This run uses the ASAP7 PDK with modified .lib files. The gates' delay, capacitance and power values were changed, so the results differ from those of the original ASAP7. The other PDK files (.lef, .gds, wire RC) are unchanged.

`src/rtl/mips_cpu_ifetch.sv`:
```
// Instruction fetch: owns the PC, drives the combinational instruction port, registers the word for decode.
// Latency 1 cycle from instr_address to instr_word; stall freezes PC and fetch register (redirect kept pending).
// Optional misaligned-PC fault guarded by IFETCH_ALIGN_CHECK_EN; default build ties fault low.
module mips_cpu_ifetch #(
    parameter logic [31:0] RESET_VECTOR = 32'hBFC00000,
    parameter logic [31:0] HALT_ADDR    = 32'h00000000
) (
    input  logic        clk,
    input  logic        reset,
    input  logic        stall,
    input  logic        redirect_valid,
    input  logic [31:0] redirect_target,
    output logic [31:0] instr_address,
    input  logic [31:0] instr_readdata,
    output logic        instr_valid,
    output logic [31:0] instr_word,
    output logic [31:0] instr_pc,
    output logic        active,
    output logic [31:0] fetch_count,
    output logic        fault
);
    typedef enum logic [1:0] {RUN, PEND, HALT} state_t;

    state_t      state;
    logic [31:0] pc;
    logic [31:0] pend_target;
    logic        misaligned;

`ifdef IFETCH_ALIGN_CHECK_EN
    logic fault_q;
    assign misaligned = (pc[1:0] != 2'b00);
    assign fault      = fault_q;
`else
    assign misaligned = 1'b0;
    assign fault      = 1'b0;
`endif

    assign instr_address = pc;

    always_ff @(posedge clk) begin
        if (reset) begin
            state       <= RUN;
            pc          <= RESET_VECTOR;
            pend_target <= '0;
            instr_valid <= 1'b0;
            instr_word  <= '0;
            instr_pc    <= '0;
            active      <= 1'b1;
            fetch_count <= '0;
`ifdef IFETCH_ALIGN_CHECK_EN
            fault_q     <= 1'b0;
`endif
        end else begin
            case (state)
                RUN, PEND: begin
                    if (!stall) begin
                        if (misaligned) begin
`ifdef IFETCH_ALIGN_CHECK_EN
                            fault_q <= 1'b1;
`endif
                            instr_valid <= 1'b0;
                            active      <= 1'b0;
                            state       <= HALT;
                        end else if (pc == HALT_ADDR) begin
                            instr_valid <= 1'b0;
                            active      <= 1'b0;
                            state       <= HALT;
                        end else begin
                            // The word fetched alongside a redirect is the delay slot and is always issued
                            instr_word  <= instr_readdata;
                            instr_pc    <= pc;
                            instr_valid <= 1'b1;
                            if (fetch_count != 32'hFFFFFFFF)
                                fetch_count <= fetch_count + 32'd1;
                            if (state == PEND)
                                pc <= pend_target;
                            else if (redirect_valid)
                                pc <= redirect_target;
                            else
                                pc <= pc + 32'd4;
                            state <= RUN;
                        end
                    end else if (state == RUN && redirect_valid) begin
                        pend_target <= redirect_target;
                        state       <= PEND;
                    end
                end
                default: state <= HALT;
            endcase
        end
    end
endmodule

```
`config.mk`:
```
export PLATFORM = asap7
export DESIGN_NAME = mips_cpu_ifetch
export DESIGN_NICKNAME = d
export VERILOG_FILES = /design/src/rtl/mips_cpu_ifetch.sv
export SDC_FILE = /design/constraint.sdc
export NUM_CORES = 1
export LEC_CHECK = 0
export ABC_AREA = 1
export BUFFER_PORTS_ARGS = -buffer_cell BUFx3_ASAP7_75t_R
export CAP_MARGIN = 20
export CORE_AREA = 1 1 16.9 17.1
export CORNER = TC
export DETAILED_ROUTE_END_ITERATION = 10
export DIE_AREA = 0 0 17.9 18.1
export GPL_TIMING_DRIVEN = 0
export HOLD_SLACK_MARGIN = 2.0
export PLACE_DENSITY = 0.84
export SLEW_MARGIN = 20
export SYNTH_ARGS = -nofsm -noshare
export SYNTH_HDL_FRONTEND = slang
export SYNTH_SLANG_ARGS = --single-unit
export TC_NLDM_LIB_FILES = /design/modified/asap7sc7p5t_AO_RVT_TT_nldm_211120.lib /design/modified/asap7sc7p5t_INVBUF_RVT_TT_nldm_220122.lib /design/modified/asap7sc7p5t_OA_RVT_TT_nldm_211120.lib /design/modified/asap7sc7p5t_SIMPLE_RVT_TT_nldm_211120.lib /design/modified/asap7sc7p5t_SEQ_RVT_TT_nldm_220123.lib
```
`constraint.sdc`:
```
# times in ps, capacitances in fF
create_clock -name clk -period 350 [get_ports clk]
set_input_delay 0 -clock clk [delete_from_list [all_inputs] [get_ports clk]]
set_output_delay 0 -clock clk [all_outputs]
set_load 5 [all_outputs]
```
`asap7_excerpts/config.mk`:
```
# From asap7/config.mk (excerpt)
# The design's config.mk overrides what is set with ?=.
export DONT_USE_CELLS          = *x1p*_ASAP7* *xp*_ASAP7*
export DONT_USE_CELLS          += SDF* ICG*
export MIN_ROUTING_LAYER       ?= M2
export MIN_CLK_ROUTING_LAYER   ?= M4
export MAX_ROUTING_LAYER       ?= M7
```
`asap7_excerpts/tech.lef`:
```
# From asap7/lef/asap7_tech_1x_201209.lef (excerpt)
LAYER M2
  TYPE ROUTING ;
  DIRECTION HORIZONTAL ;
  WIDTH 0.018 ;
  PITCH 0.045 0.036 ;
END M2
LAYER M3
  TYPE ROUTING ;
  DIRECTION VERTICAL ;
  PITCH 0.036 ;
  WIDTH 0.018 ;
END M3
LAYER M4
  TYPE ROUTING ;
  DIRECTION HORIZONTAL ;
  PITCH 0.048 ;
  WIDTH 0.024 ;
END M4
LAYER M5
  TYPE ROUTING ;
  DIRECTION VERTICAL ;
  PITCH 0.048 ;
  WIDTH 0.024 ;
END M5
LAYER M6
  TYPE ROUTING ;
  DIRECTION HORIZONTAL ;
  PITCH 0.064 ;
  WIDTH 0.032 ;
END M6
LAYER M7
  TYPE ROUTING ;
  DIRECTION VERTICAL ;
  PITCH 0.064 ;
  WIDTH 0.032 ;
  TYPE ROUTING ;
  DIRECTION VERTICAL ;
END M7
# From asap7/lef/asap7sc7p5t_28_R_1x_220121a.lef (excerpt)
SITE asap7sc7p5t
  CLASS CORE ;
  SIZE 0.054 BY 0.270 ;
END asap7sc7p5t
```
`asap7_excerpts/setRC.tcl`:
```
# From asap7/setRC.tcl (excerpt)
# Resistance in kohm and capacitance in fF, per um of wire. Final timing uses extracted values instead.
set_layer_rc -layer M2 -resistance 4.62311E-02 -capacitance 1.84542E-01
set_layer_rc -layer M3 -resistance 3.63251E-02 -capacitance 1.53955E-01
set_layer_rc -layer M4 -resistance 2.03083E-02 -capacitance 1.89434E-01
set_layer_rc -layer M5 -resistance 1.93005E-02 -capacitance 1.71593E-01
set_layer_rc -layer M6 -resistance 1.18619E-02 -capacitance 1.76146E-01
set_layer_rc -layer M7 -resistance 1.25311E-02 -capacitance 1.47030E-01
set_wire_rc -signal -resistance 3.23151E-02 -capacitance 1.73323E-01
set_wire_rc -clock -resistance 5.13971E-02 -capacitance 1.44549E-01
```
`asap7_excerpts/modified/cells.lib`:
```
/* Modified .lib (not the original ASAP7 values) */
/* Excerpt of the modified library that the flow read. Cells: for some kinds of gate, the type with
   the most total area after synthesis. Some cells of the worst setup path after layout are
   included. Some of that path's arcs have their delay table, with only the index points near the
   path's slews and loads. The other tables are samples, cut to their first index points. All files
   have the units and conditions of the first. Everything else is left out. */
/* /design/modified/asap7sc7p5t_AO_RVT_TT_nldm_211120.lib (modified) */
library (asap7sc7p5t_AO_RVT_TT_nldm_211120) {
  delay_model : table_lookup;
  capacitive_load_unit (1,ff);
  leakage_power_unit : "1pW";
  time_unit : "1ps";
  voltage_unit : "1V";
  nom_voltage : 0.7;
  lu_table_template (delay_template_7x7_x1) {
    variable_1 : input_net_transition;
    variable_2 : total_output_net_capacitance;
  }
  cell (AO21x1_ASAP7_75t_R) {
    area : 0.08748;
    pin (Y) {
      direction : output;
      function : "(A1 * A2) + (B)";
      timing () {
        related_pin : "A2";
        timing_sense : positive_unate;
        timing_type : combinational;
        cell_rise (delay_template_7x7_x1) {
          index_1 ("40, 80");
          index_2 ("0.72, 1.44, 2.88");
          values ( \
            "25.9911, 29.4614, 35.8339", \
            "31.7113, 35.2319, 41.5492" \
          );
        }
      }
    }
    pin (A1) {
      direction : input;
      capacitance : 0.539344;
    }
    pin (A2) {
      direction : input;
      capacitance : 0.552919;
    }
    pin (B) {
      direction : input;
      capacitance : 0.553615;
    }
  }
  cell (AOI21x1_ASAP7_75t_R) {
    area : 0.11664;
    leakage_power () {
      value : 110.454;
    }
    pin (Y) {
      direction : output;
      function : "(!A1 * !B) + (!A2 * !B)";
    }
    pin (A1) {
      direction : input;
      capacitance : 1.07914;
    }
    pin (A2) {
      direction : input;
      capacitance : 0.93439;
    }
    pin (B) {
      direction : input;
      capacitance : 1.10034;
    }
  }
}
/* /design/modified/asap7sc7p5t_INVBUF_RVT_TT_nldm_220122.lib (modified) */
library (asap7sc7p5t_INVBUF_RVT_TT_nldm_211120) {
  lu_table_template (delay_template_7x7_x1) {
    variable_1 : input_net_transition;
    variable_2 : total_output_net_capacitance;
  }
  cell (BUFx2_ASAP7_75t_R) {
    area : 0.0729;
    leakage_power () {
      value : 103.684;
    }
    pin (Y) {
      direction : output;
      function : "A";
      timing () {
        related_pin : "A";
        timing_sense : positive_unate;
        timing_type : combinational;
        cell_rise (delay_template_7x7_x1) {
          index_1 ("40, 80, 160");
          index_2 ("5.76, 11.52, 23.04");
          values ( \
            "49.0022, 64.2535, 94.3737", \
            "58.8918, 74.2251, 104.416", \
            "72.2002, 87.5699, 117.793" \
          );
        }
      }
    }
    pin (A) {
      direction : input;
      capacitance : 0.507565;
    }
  }
  cell (INVx1_ASAP7_75t_R) {
    area : 0.04374;
    leakage_power () {
      value : 42.4618;
    }
    pin (Y) {
      direction : output;
      function : "!A";
      timing () {
        related_pin : "A";
        timing_sense : negative_unate;
        timing_type : combinational;
        cell_rise (delay_template_7x7_x1) {
          index_1 ("10, 20");
          index_2 ("1.44, 2.88, 5.76");
          values ( \
            "16.7269, 24.9306, 41.3827", \
            "21.9868, 30.477, 46.7388" \
          );
        }
      }
    }
    pin (A) {
      direction : input;
      capacitance : 0.582732;
    }
  }
}
/* /design/modified/asap7sc7p5t_OA_RVT_TT_nldm_211120.lib (modified) */
library (asap7sc7p5t_OA_RVT_TT_nldm_211120) {
  lu_table_template (delay_template_7x7_x1) {
    variable_1 : input_net_transition;
    variable_2 : total_output_net_capacitance;
  }
  power_lut_template (power_template_7x7_x1) {
    variable_1 : input_transition_time;
    variable_2 : total_output_net_capacitance;
  }
  cell (OA21x2_ASAP7_75t_R) {
    area : 0.10206;
    leakage_power () {
      value : 124.475;
    }
    pin (Y) {
      direction : output;
      function : "(A1 * B) + (A2 * B)";
      timing () {
        related_pin : "A1";
        timing_sense : positive_unate;
        timing_type : combinational;
        cell_rise (delay_template_7x7_x1) {
          index_1 ("5, 10");
          index_2 ("1.44, 2.88, 5.76");
          values ( \
            "19.3521, 22.7357, 28.6084", \
            "20.7475, 24.1287, 29.9942" \
          );
        }
      }
      internal_power () {
        related_pin : "B";
        when : "(!A1 * A2)";
        rise_power (power_template_7x7_x1) {
          index_1 ("5, 10, 20");
          index_2 ("1.44, 2.88");
          values ( \
            "0.171632, 0.179926", \
            "0.167973, 0.176017", \
            "0.163838, 0.167562" \
          );
        }
      }
    }
    pin (A1) {
      direction : input;
      capacitance : 0.671168;
    }
    pin (A2) {
      direction : input;
      capacitance : 0.707718;
    }
    pin (B) {
      direction : input;
      capacitance : 0.692911;
    }
  }
}
/* /design/modified/asap7sc7p5t_SIMPLE_RVT_TT_nldm_211120.lib (modified) */
library (asap7sc7p5t_SIMPLE_RVT_TT_nldm_211120) {
  lu_table_template (delay_template_7x7_x1) {
    variable_1 : input_net_transition;
    variable_2 : total_output_net_capacitance;
  }
  power_lut_template (power_template_7x7_x1) {
    variable_1 : input_transition_time;
    variable_2 : total_output_net_capacitance;
  }
  cell (AND2x2_ASAP7_75t_R) {
    area : 0.08748;
    leakage_power () {
      value : 106.348;
    }
    pin (Y) {
      direction : output;
      function : "(A * B)";
    }
    pin (A) {
      direction : input;
      capacitance : 0.502659;
    }
    pin (B) {
      direction : input;
      capacitance : 0.547375;
    }
  }
  cell (AND3x1_ASAP7_75t_R) {
    area : 0.08748;
    pin (Y) {
      direction : output;
      function : "(A * B * C)";
      timing () {
        related_pin : "B";
        timing_sense : positive_unate;
        timing_type : combinational;
        cell_rise (delay_template_7x7_x1) {
          index_1 ("10, 20");
          index_2 ("0.72, 1.44, 2.88");
          values ( \
            "18.5571, 21.4362, 26.4047", \
            "20.2987, 23.1613, 28.1228" \
          );
        }
      }
    }
    pin (A) {
      direction : input;
      capacitance : 0.613345;
    }
    pin (B) {
      direction : input;
      capacitance : 0.575136;
    }
    pin (C) {
      direction : input;
      capacitance : 0.574382;
    }
  }
  cell (NAND2x1_ASAP7_75t_R) {
    area : 0.08748;
    leakage_power () {
      value : 102.184;
    }
    pin (Y) {
      direction : output;
      function : "(!A) + (!B)";
      timing () {
        related_pin : "A";
        timing_sense : negative_unate;
        timing_type : combinational;
        cell_rise (delay_template_7x7_x1) {
          index_1 ("5, 10, 20");
          index_2 ("0.72, 1.44, 2.88");
          values ( \
            "12.1412, 15.6093, 22.3737", \
            "14.1482, 17.7302, 24.472", \
            "18.4283, 21.9428, 28.7681" \
          );
        }
      }
    }
    pin (A) {
      direction : input;
      capacitance : 1.02979;
    }
    pin (B) {
      direction : input;
      capacitance : 1.02994;
    }
  }
  cell (NOR2x1_ASAP7_75t_R) {
    area : 0.08748;
    leakage_power () {
      value : 62.3677;
    }
    pin (Y) {
      direction : output;
      function : "(!A * !B)";
      timing () {
        related_pin : "A";
        timing_sense : negative_unate;
        timing_type : combinational;
        cell_fall (delay_template_7x7_x1) {
          index_1 ("40, 80");
          index_2 ("2.88, 5.76");
          values ( \
            "23.2939, 31.3612", \
            "31.3727, 42.1914" \
          );
        }
      }
      internal_power () {
        related_pin : "B";
        rise_power (power_template_7x7_x1) {
          index_1 ("5, 10");
          index_2 ("0.72, 1.44");
          values ( \
            "0.326156, 0.332548", \
            "0.315815, 0.325651" \
          );
        }
      }
    }
    pin (A) {
      direction : input;
      capacitance : 0.941278;
    }
    pin (B) {
      direction : input;
      capacitance : 0.956149;
    }
  }
  cell (OR3x1_ASAP7_75t_R) {
    area : 0.08748;
    leakage_power () {
      value : 73.102;
    }
    pin (Y) {
      direction : output;
      function : "(A) + (B) + (C)";
      timing () {
        related_pin : "A";
        timing_sense : positive_unate;
        timing_type : combinational;
        cell_rise (delay_template_7x7_x1) {
          index_1 ("5, 10, 20");
          index_2 ("0.72, 1.44");
          values ( \
            "13.7038, 16.8559", \
            "15.4298, 18.5759", \
            "18.3911, 21.5448" \
          );
        }
      }
    }
    pin (A) {
      direction : input;
      capacitance : 0.532358;
    }
    pin (B) {
      direction : input;
      capacitance : 0.497756;
    }
    pin (C) {
      direction : input;
      capacitance : 0.498013;
    }
  }
  cell (TIELOx1_ASAP7_75t_R) {
    area : 0.04374;
    leakage_power () {
      value : 2.2516;
    }
    pin (L) {
      direction : output;
      function : "0";
    }
  }
  cell (XOR2x2_ASAP7_75t_R) {
    area : 0.16038;
    leakage_power () {
      value : 265.617;
    }
    pin (Y) {
      direction : output;
      function : "(A * !B) + (!A * B)";
      timing () {
        related_pin : "A";
        timing_sense : positive_unate;
        timing_type : combinational;
        when : "!B";
        cell_rise (delay_template_7x7_x1) {
          index_1 ("5, 10, 20");
          index_2 ("1.44, 2.88, 5.76");
          values ( \
            "25.3091, 29.6014, 36.9577", \
            "26.6344, 30.9238, 38.28", \
            "29.092, 33.3613, 40.6919" \
          );
        }
      }
    }
    pin (A) {
      direction : input;
      capacitance : 0.95767;
    }
    pin (B) {
      direction : input;
      capacitance : 1.01091;
    }
  }
}
/* /design/modified/asap7sc7p5t_SEQ_RVT_TT_nldm_220123.lib (modified) */
library (asap7sc7p5t_SEQ_RVT_TT_nldm_220123) {
  lu_table_template (delay_template_7x7) {
    variable_1 : input_net_transition;
    variable_2 : total_output_net_capacitance;
  }
  power_lut_template (passive_power_template_7x1) {
    variable_1 : input_transition_time;
  }
  cell (DFFHQNx1_ASAP7_75t_R) {
    area : 0.2916;
    leakage_power () {
      value : 232.034;
    }
    pin (QN) {
      direction : output;
      function : "IQN";
      timing () {
        related_pin : "CLK";
        timing_sense : non_unate;
        timing_type : rising_edge;
        cell_rise (delay_template_7x7) {
          index_1 ("10, 20, 40");
          index_2 ("2.88, 5.76");
          values ( \
            "67.5706, 82.207", \
            "71.1553, 85.7929", \
            "77.1048, 91.7377" \
          );
        }
      }
    }
    pin (CLK) {
      direction : input;
      capacitance : 0.408273;
      internal_power () {
        when : "(!D * !QN)";
        fall_power (passive_power_template_7x1) {
          index_1 ("5, 10, 20");
          values ( \
            "1.00995, 1.00391, 0.993531" \
          );
        }
      }
    }
    pin (D) {
      direction : input;
      capacitance : 0.480587;
    }
    ff (IQN,IQNN) {
      clocked_on : "CLK";
      next_state : "!D";
    }
  }
}
```
(results with the modified .lib)
* Yosys cells after proc, flatten, opt, wreduce, memory -nomap -nowiden
Cells that the tools add are included.
Operators by class: multiply operators 0, shift-type cells 0, magnitude comparators 0, multiplexer cells 7, bitwise gates (word level) 3, divide/modulo/power cells 0, equal/unequal tests 4, reduce and logical (&&, ||, !) cells 10, $add $sub $neg 2
Operator list (count):
- $mux W32 | 2
- $add A32 B1 Y32 const B | 1
- $add A32 B3 Y32 const B | 1
- $logic_not A32 Y1 | 1
- $ne A32 B32 Y1 const B | 1
- $reduce_and A3 Y1 | 3
- $mux W2 | 4
- $reduce_and A4 Y1 | 1
- $reduce_or A2 Y1 | 2
- $ne A3 B3 Y1 const B | 1
- $not A1 Y1 | 3
- $eq A2 B1 Y1 const B | 1
- $logic_not A2 Y1 | 1
- $ne A2 B1 Y1 const B | 1
- $reduce_and A2 Y1 | 1
- $logic_and A1 B1 Y1 | 1
- $mux W1 | 1
Storage, ports and cells: bits in writable memories 0, output and inout bits 131, bits in latches 0, memory bits (read-only) 0, memories kept 0, flip-flop bits (word level) 164, logic and storage cells 35

* Longest topological paths before layout
depth after elaboration 5, mapped depth 11, depth with buffers taken out 10

* Worst setup path after synthesis
No wires, ideal clock.
kind register to register, start register state[1], end register instr_pc[6], period minus slack after synthesis 331.6 ps, path slack 18.4 ps, cell stages (with the launch flop) 9, data required time 328.0 ps, arrival 309.5 ps, setup time 22.0 ps, cell sequence DFFHQNx1 -> INVx2 -> NOR2x1 -> INVx2 -> AOI21x1 -> BUFx6f -> BUFx3 -> OA21x2 -> OA21x2
On the way: cells in the longest elaborated chain, start to end 3
RTL lines:
- from (decl) | line 24 | state_t state;
- from (signal assigned) | line 42 | state <= RUN;
- from (signal assigned) | line 63 | state <= HALT;
- from (signal assigned) | line 67 | state <= HALT;
- $eq A2 B1 Y1 or $logic_not A2 Y1 (tied branches) | line 54 | case (state)
- $reduce_or A2 Y1 (*) | line 54
- $reduce_and A3 Y1 (no source line) (*)
- to (signal assigned) | line 71 | instr_pc <= pc;
- to (decl) | line 17 | output logic [31:0] instr_pc,
Every way passes the cells marked *; elsewhere a longest branch is shown, timed or not. A chain may end at the register's enable or synchronous reset.

* Worst setup path after layout
start register fetch_count[0], end register fetch_count[2]
On the way: cells in the longest elaborated chain, start to end 2
RTL lines:
- from (decl) | line 19 | output logic [31:0] fetch_count,
- from (signal assigned) | line 74 | fetch_count <= fetch_count + 32'd1;
- parallel branches: the longest is 2 deep, another holds $add A32 B1 Y32
Several ways; the timed one is not identified.

* The excerpt's cells in the synthesized netlist
Cells by type:
- DFFHQNx1 | count 164, area 47.822 um^2
- NOR2x1 | count 183, area 16.009 um^2
- OA21x2 | count 156, area 15.921 um^2
- AND2x2 | count 84, area 7.348 um^2
- AOI21x1 | count 58, area 6.765 um^2
- INVx1 | count 151, area 6.605 um^2
- AND3x1 | count 62, area 5.424 um^2
- NAND2x1 | count 55, area 4.811 um^2
- BUFx2 | count 59, area 4.301 um^2
- AO21x1 | count 48, area 4.199 um^2
- XOR2x2 | count 21, area 3.368 um^2
- OR3x1 | count 6, area 0.525 um^2
- TIELOx1 | count 1, area 0.044 um^2
- other types (14) | count 119, area 13.866 um^2
- all cells | count 1167, area 137.008 um^2

* Cell delays on the worst setup path of the routed design
Extracted parasitics: loads include the wires, and delays are computed at the effective capacitance, not at the whole load.
Start of the path: kind register to register, launch clock arrival 115.0 ps
Arc by arc:
- DFFHQNx1 | pins CLK->QN, edge in and out rise->rise, wire delay to the input 0.0 ps, input slew 23.1 ps, fanout 3, load 3.10 fF, arc delay 73.0 ps
- NOR2x1 | pins A->Y, edge in and out rise->fall, wire delay to the input 0.5 ps, input slew 43.6 ps, fanout 5, load 3.90 fF, arc delay 26.9 ps
- AND2x2 | pins A->Y, edge in and out fall->fall, wire delay to the input 0.1 ps, input slew 31.5 ps, fanout 6, load 4.84 fF, arc delay 27.4 ps
- AND2x2 | pins A->Y, edge in and out fall->fall, wire delay to the input 0.7 ps, input slew 17.5 ps, fanout 4, load 3.51 fF, arc delay 22.0 ps
- AND2x2 | pins A->Y, edge in and out fall->fall, wire delay to the input 0.5 ps, input slew 13.5 ps, fanout 2, load 1.87 fF, arc delay 18.4 ps
- AND2x2 | pins A->Y, edge in and out fall->fall, wire delay to the input 0.1 ps, input slew 9.0 ps, fanout 2, load 2.90 fF, arc delay 18.7 ps
- INVx1 | pins A->Y, edge in and out fall->rise, wire delay to the input 0.4 ps, input slew 11.8 ps, fanout 4, load 4.09 fF, arc delay 32.7 ps
- BUFx2 | pins A->Y, edge in and out rise->rise, wire delay to the input 0.2 ps, input slew 57.4 ps, fanout 10, load 7.68 fF, arc delay 58.1 ps
- AO21x1 | pins A2->Y, edge in and out rise->rise, wire delay to the input 0.5 ps, input slew 52.0 ps, fanout 1, load 0.66 fF, arc delay 27.4 ps
- AND3x1 | pins B->Y, edge in and out rise->rise, wire delay to the input 0.1 ps, input slew 11.7 ps, fanout 1, load 0.84 fF, arc delay 19.3 ps
End of the path: arrival 442.1 ps, data required time 448.8 ps, path slack 6.7 ps

(results with the modified .lib)
==> results.txt <==
status: complete, no violations
CP max stage delay: 73 ps
CTS sink cnt: 164
Final Skew: 8.983 ps
RR Endpoint: fetch_count[2]
CP required: 449 ps
worst-case vdd ir drop: 0.004218 V
hold slack: 8.549 ps
Fill cells: 1146
Yosys cell types: 27
CP Data Arrival Time: 442 ps
Diodes inserted: 0
cell mode on critical path: AND2x2
Final setup viols: 0
Async SR Flop Fraction: 0
DRC Markers: 0
hold path startpoint: redirect_target[8]
Num CTS Buffers: 17
1st-iter DRT viols: 230
pin count of the biggest net entering global routing: 18
overall routed net length: 3925 um
power share of the combinational group: 0.199
final hold vios: 0
Power Dens Cells: 10050 nW/um2
Max-Cap Viols: 0
WL per Instance: 2.150 um
fraction of layout cells with a size suffix above 1: 0.5345
Root Driver: BUFx4
most frequent cells in the layout: BUFx2 (358), BUFx3 (210), NOR2x1 (183), DFFHQNx1 (164), OA21x2 (156)
Synth Warn #: 1
vias in the first global route: 12.00k
startpoint types: register
clk slew on worst S/H paths: 25 ps
Sequential Power Share: 0.561
Die Y: 18.10 um
#FFs+latches synth: 164
Reg-to-Reg Start: fetch_count[0]
Die Width: 17.90 um
H-tree Lvls: 4
later-pin clock latency in the skew report: 116 ps
drt first pass iters: 4
post-synthesis sequential area ratio: 0.3490
Initial Util: 0.5436
# IOs: 199
Gate Count Post-Synth: 1167
hold path endpoint: pend_target[8]
WS Path Type: reg -> reg
Tmin final: 343.3 ps
worst reg2reg path depth: 9
Tcrit/Tclk final: 0.9809
Fmax achieved: 2913 MHz
Sw Ratio: 0.2386
final RePlAce weighted congestion: 0.5942
LEAKAGE: 145.5 nW
Final #Nets: 1763
vias per cell: 6.863
die area: 324.0 um2
clock power share: 0.240
Clock Path Buffers: 2
Rel. slew slack: 0.6643
row count: 59
Psw: 449.3 uW
# port buffers: 196
CP endpoint kind: register
unrepaired setup endpoints after global routing: no
area added between synthesis and finish: 36.78%
syn nets: 1235
area of the multi-input gates: 76.41 um2
most common cell after layout, fill and taps aside: BUFx2
CTS tree: built
first-pass GRT wire length: 6084 um
Avg Cell Area, Syn: 0.1174 um2
prevailing post-synth register cell: DFFHQNx1
critical path cell sequence: NOR2x1 -> AND2x2 -> AND2x2 -> AND2x2 -> AND2x2 -> INVx1 -> BUFx2 -> AO21x1 -> AND3x1
DR vias: 12.53k
core footprint: 252.0 um2
Mapped Area: 137.0 um2
Post-DRT Antenna Nets: 0
Tot Pwr: 1.883 mW
design area: 187.4 um2
fin. max-slew vios: 0
DP Area: 157.6 um2
Core Util, Final: 0.7435
Critical Path Slowest Stage Cell: DFFHQNx1
R2R setup slack: 7 ps
GRT Residual Overflow: 0
CP max FO: 10
hold path depth: 6
post-DP HPWL: 2546 um
worst-margin pin slew: 107.4 ps
Pint: 1.433 mW
HP Class: in -> reg
GR Util All Layers: 0.1469
Storage cell area: 47.82 um2
cell usage after synthesis (2+ instances only):
cell	count	area [um2]
DFFHQNx1	164	47.82
XOR2x2	21	3.368
BUFx4f	3	0.3499
NOR2x1	183	16.01
NAND2x1	55	4.811
BUFx6f	4	0.5832
INVx1	151	6.605
OAI22x1	2	0.2916
AND4x1	17	1.735
AND3x1	62	5.424
OA21x2	156	15.92
BUFx2	59	4.301
AOI21x1	58	6.765
BUFx3	8	0.6998
OAI21x1	40	4.666
INVx2	2	0.1166
OR3x1	6	0.5249
OA211x2	32	3.732
AO21x1	48	4.199
NOR3x1	6	0.9623
AND2x2	84	7.348
worst max path at each step:
stage | startpoint | end | slack (ps)
5_1_grt | instr_address[14] | instr_address[11] | 0.04
4_1_cts | instr_address[15] | instr_pc[14] | 1
3_3_place_gp | state[1] | instr_address[22] | -30
6_report | fetch_count[0] | fetch_count[2] | 7
3_5_place_dp | state[1] | instr_pc[4] | -30
2_1_floorplan | state[1] | instr_pc[6] | 18
flip-flops by register name (all words and copies together) (netlist names):
signal,count
instr_address,32
active,1
instr_valid,1
instr_pc,32
fetch_count,32
instr_word,32
pend_target,32
state,2
critical path, delay by kind of cell, from the launching register on:
| kind | cells | cell delay [ps] |
|---|---|---|
| compound gates | 1 | 27 |
| simple gates | 6 | 133 |
| flops | 1 | 73 |
| buf+inv | 2 | 91 |
per-layer routing:
metal / share of wire / wire [um] / track usage
M2: 0.34 / 1320 / 0.3105
M3: 0.51 / 2018 / 0.3178
M4: 0.11 / 436 / 0.04167
M5: 0.038 / 150 / 0.04370
M6: 0 / 0 / 0
M7: 0 / 0 / 0
metrics by stage:
stage                     TNS [ps]  instances  setup slack [ps]
final                            0       1826             6.698
after CTS                        0       1822             1.252
after floorplan                  0       1167             18.41
after global routing             0       1826           0.03891
after detailed placement     -1750       1481            -29.51
after global placement       -1613       1481            -29.75
area by class of cell:
cell class / count / share of cell area
Timing Repair Buffer: 510 / 0.2152
Inverter: 154 / 0.03626
Tap cell: 118 / 0.01836
Sequential cell: 164 / 0.2552
Buffer: 73 / 0.03509
Multi-Input combinational cell: 774 / 0.4078
Tie cell: 1 / 0.0002334
Clock inverter: 14 / 0.01354
Clock buffer: 18 / 0.01836
timing repair:
item                                    in CTS  in global routing
pin swaps                                    0                  1
hold buffers                               304                  2
endpoints found under the setup margin     117                 76
setup buffers                                5                  3
gates resized for setup                      2                 17
endpoints found under the hold margin      126                  2
cell families after synthesis:
family / after synthesis / share of synthesized area
AO/OA/AOI/OAI: 338 / 0.2626
XOR/XNOR: 21 / 0.02458
buffers and inverters: 228 / 0.09290
flip-flops: 164 / 0.3490
other: 1 / 0.0003193
AND/OR/NAND/NOR: 415 / 0.2705
power by group through the flow:
stage               Combinational, mW  Sequential [mW]  Clock, mW
floorplan                       0.232             1.09          0
global placement                0.306             1.09          0
detailed placement              0.308             1.09          0
CTS                             0.364             1.05      0.452
global route                    0.387             1.06      0.467
finish                          0.375             1.06      0.453
Power figures use the tool's default switching activity.
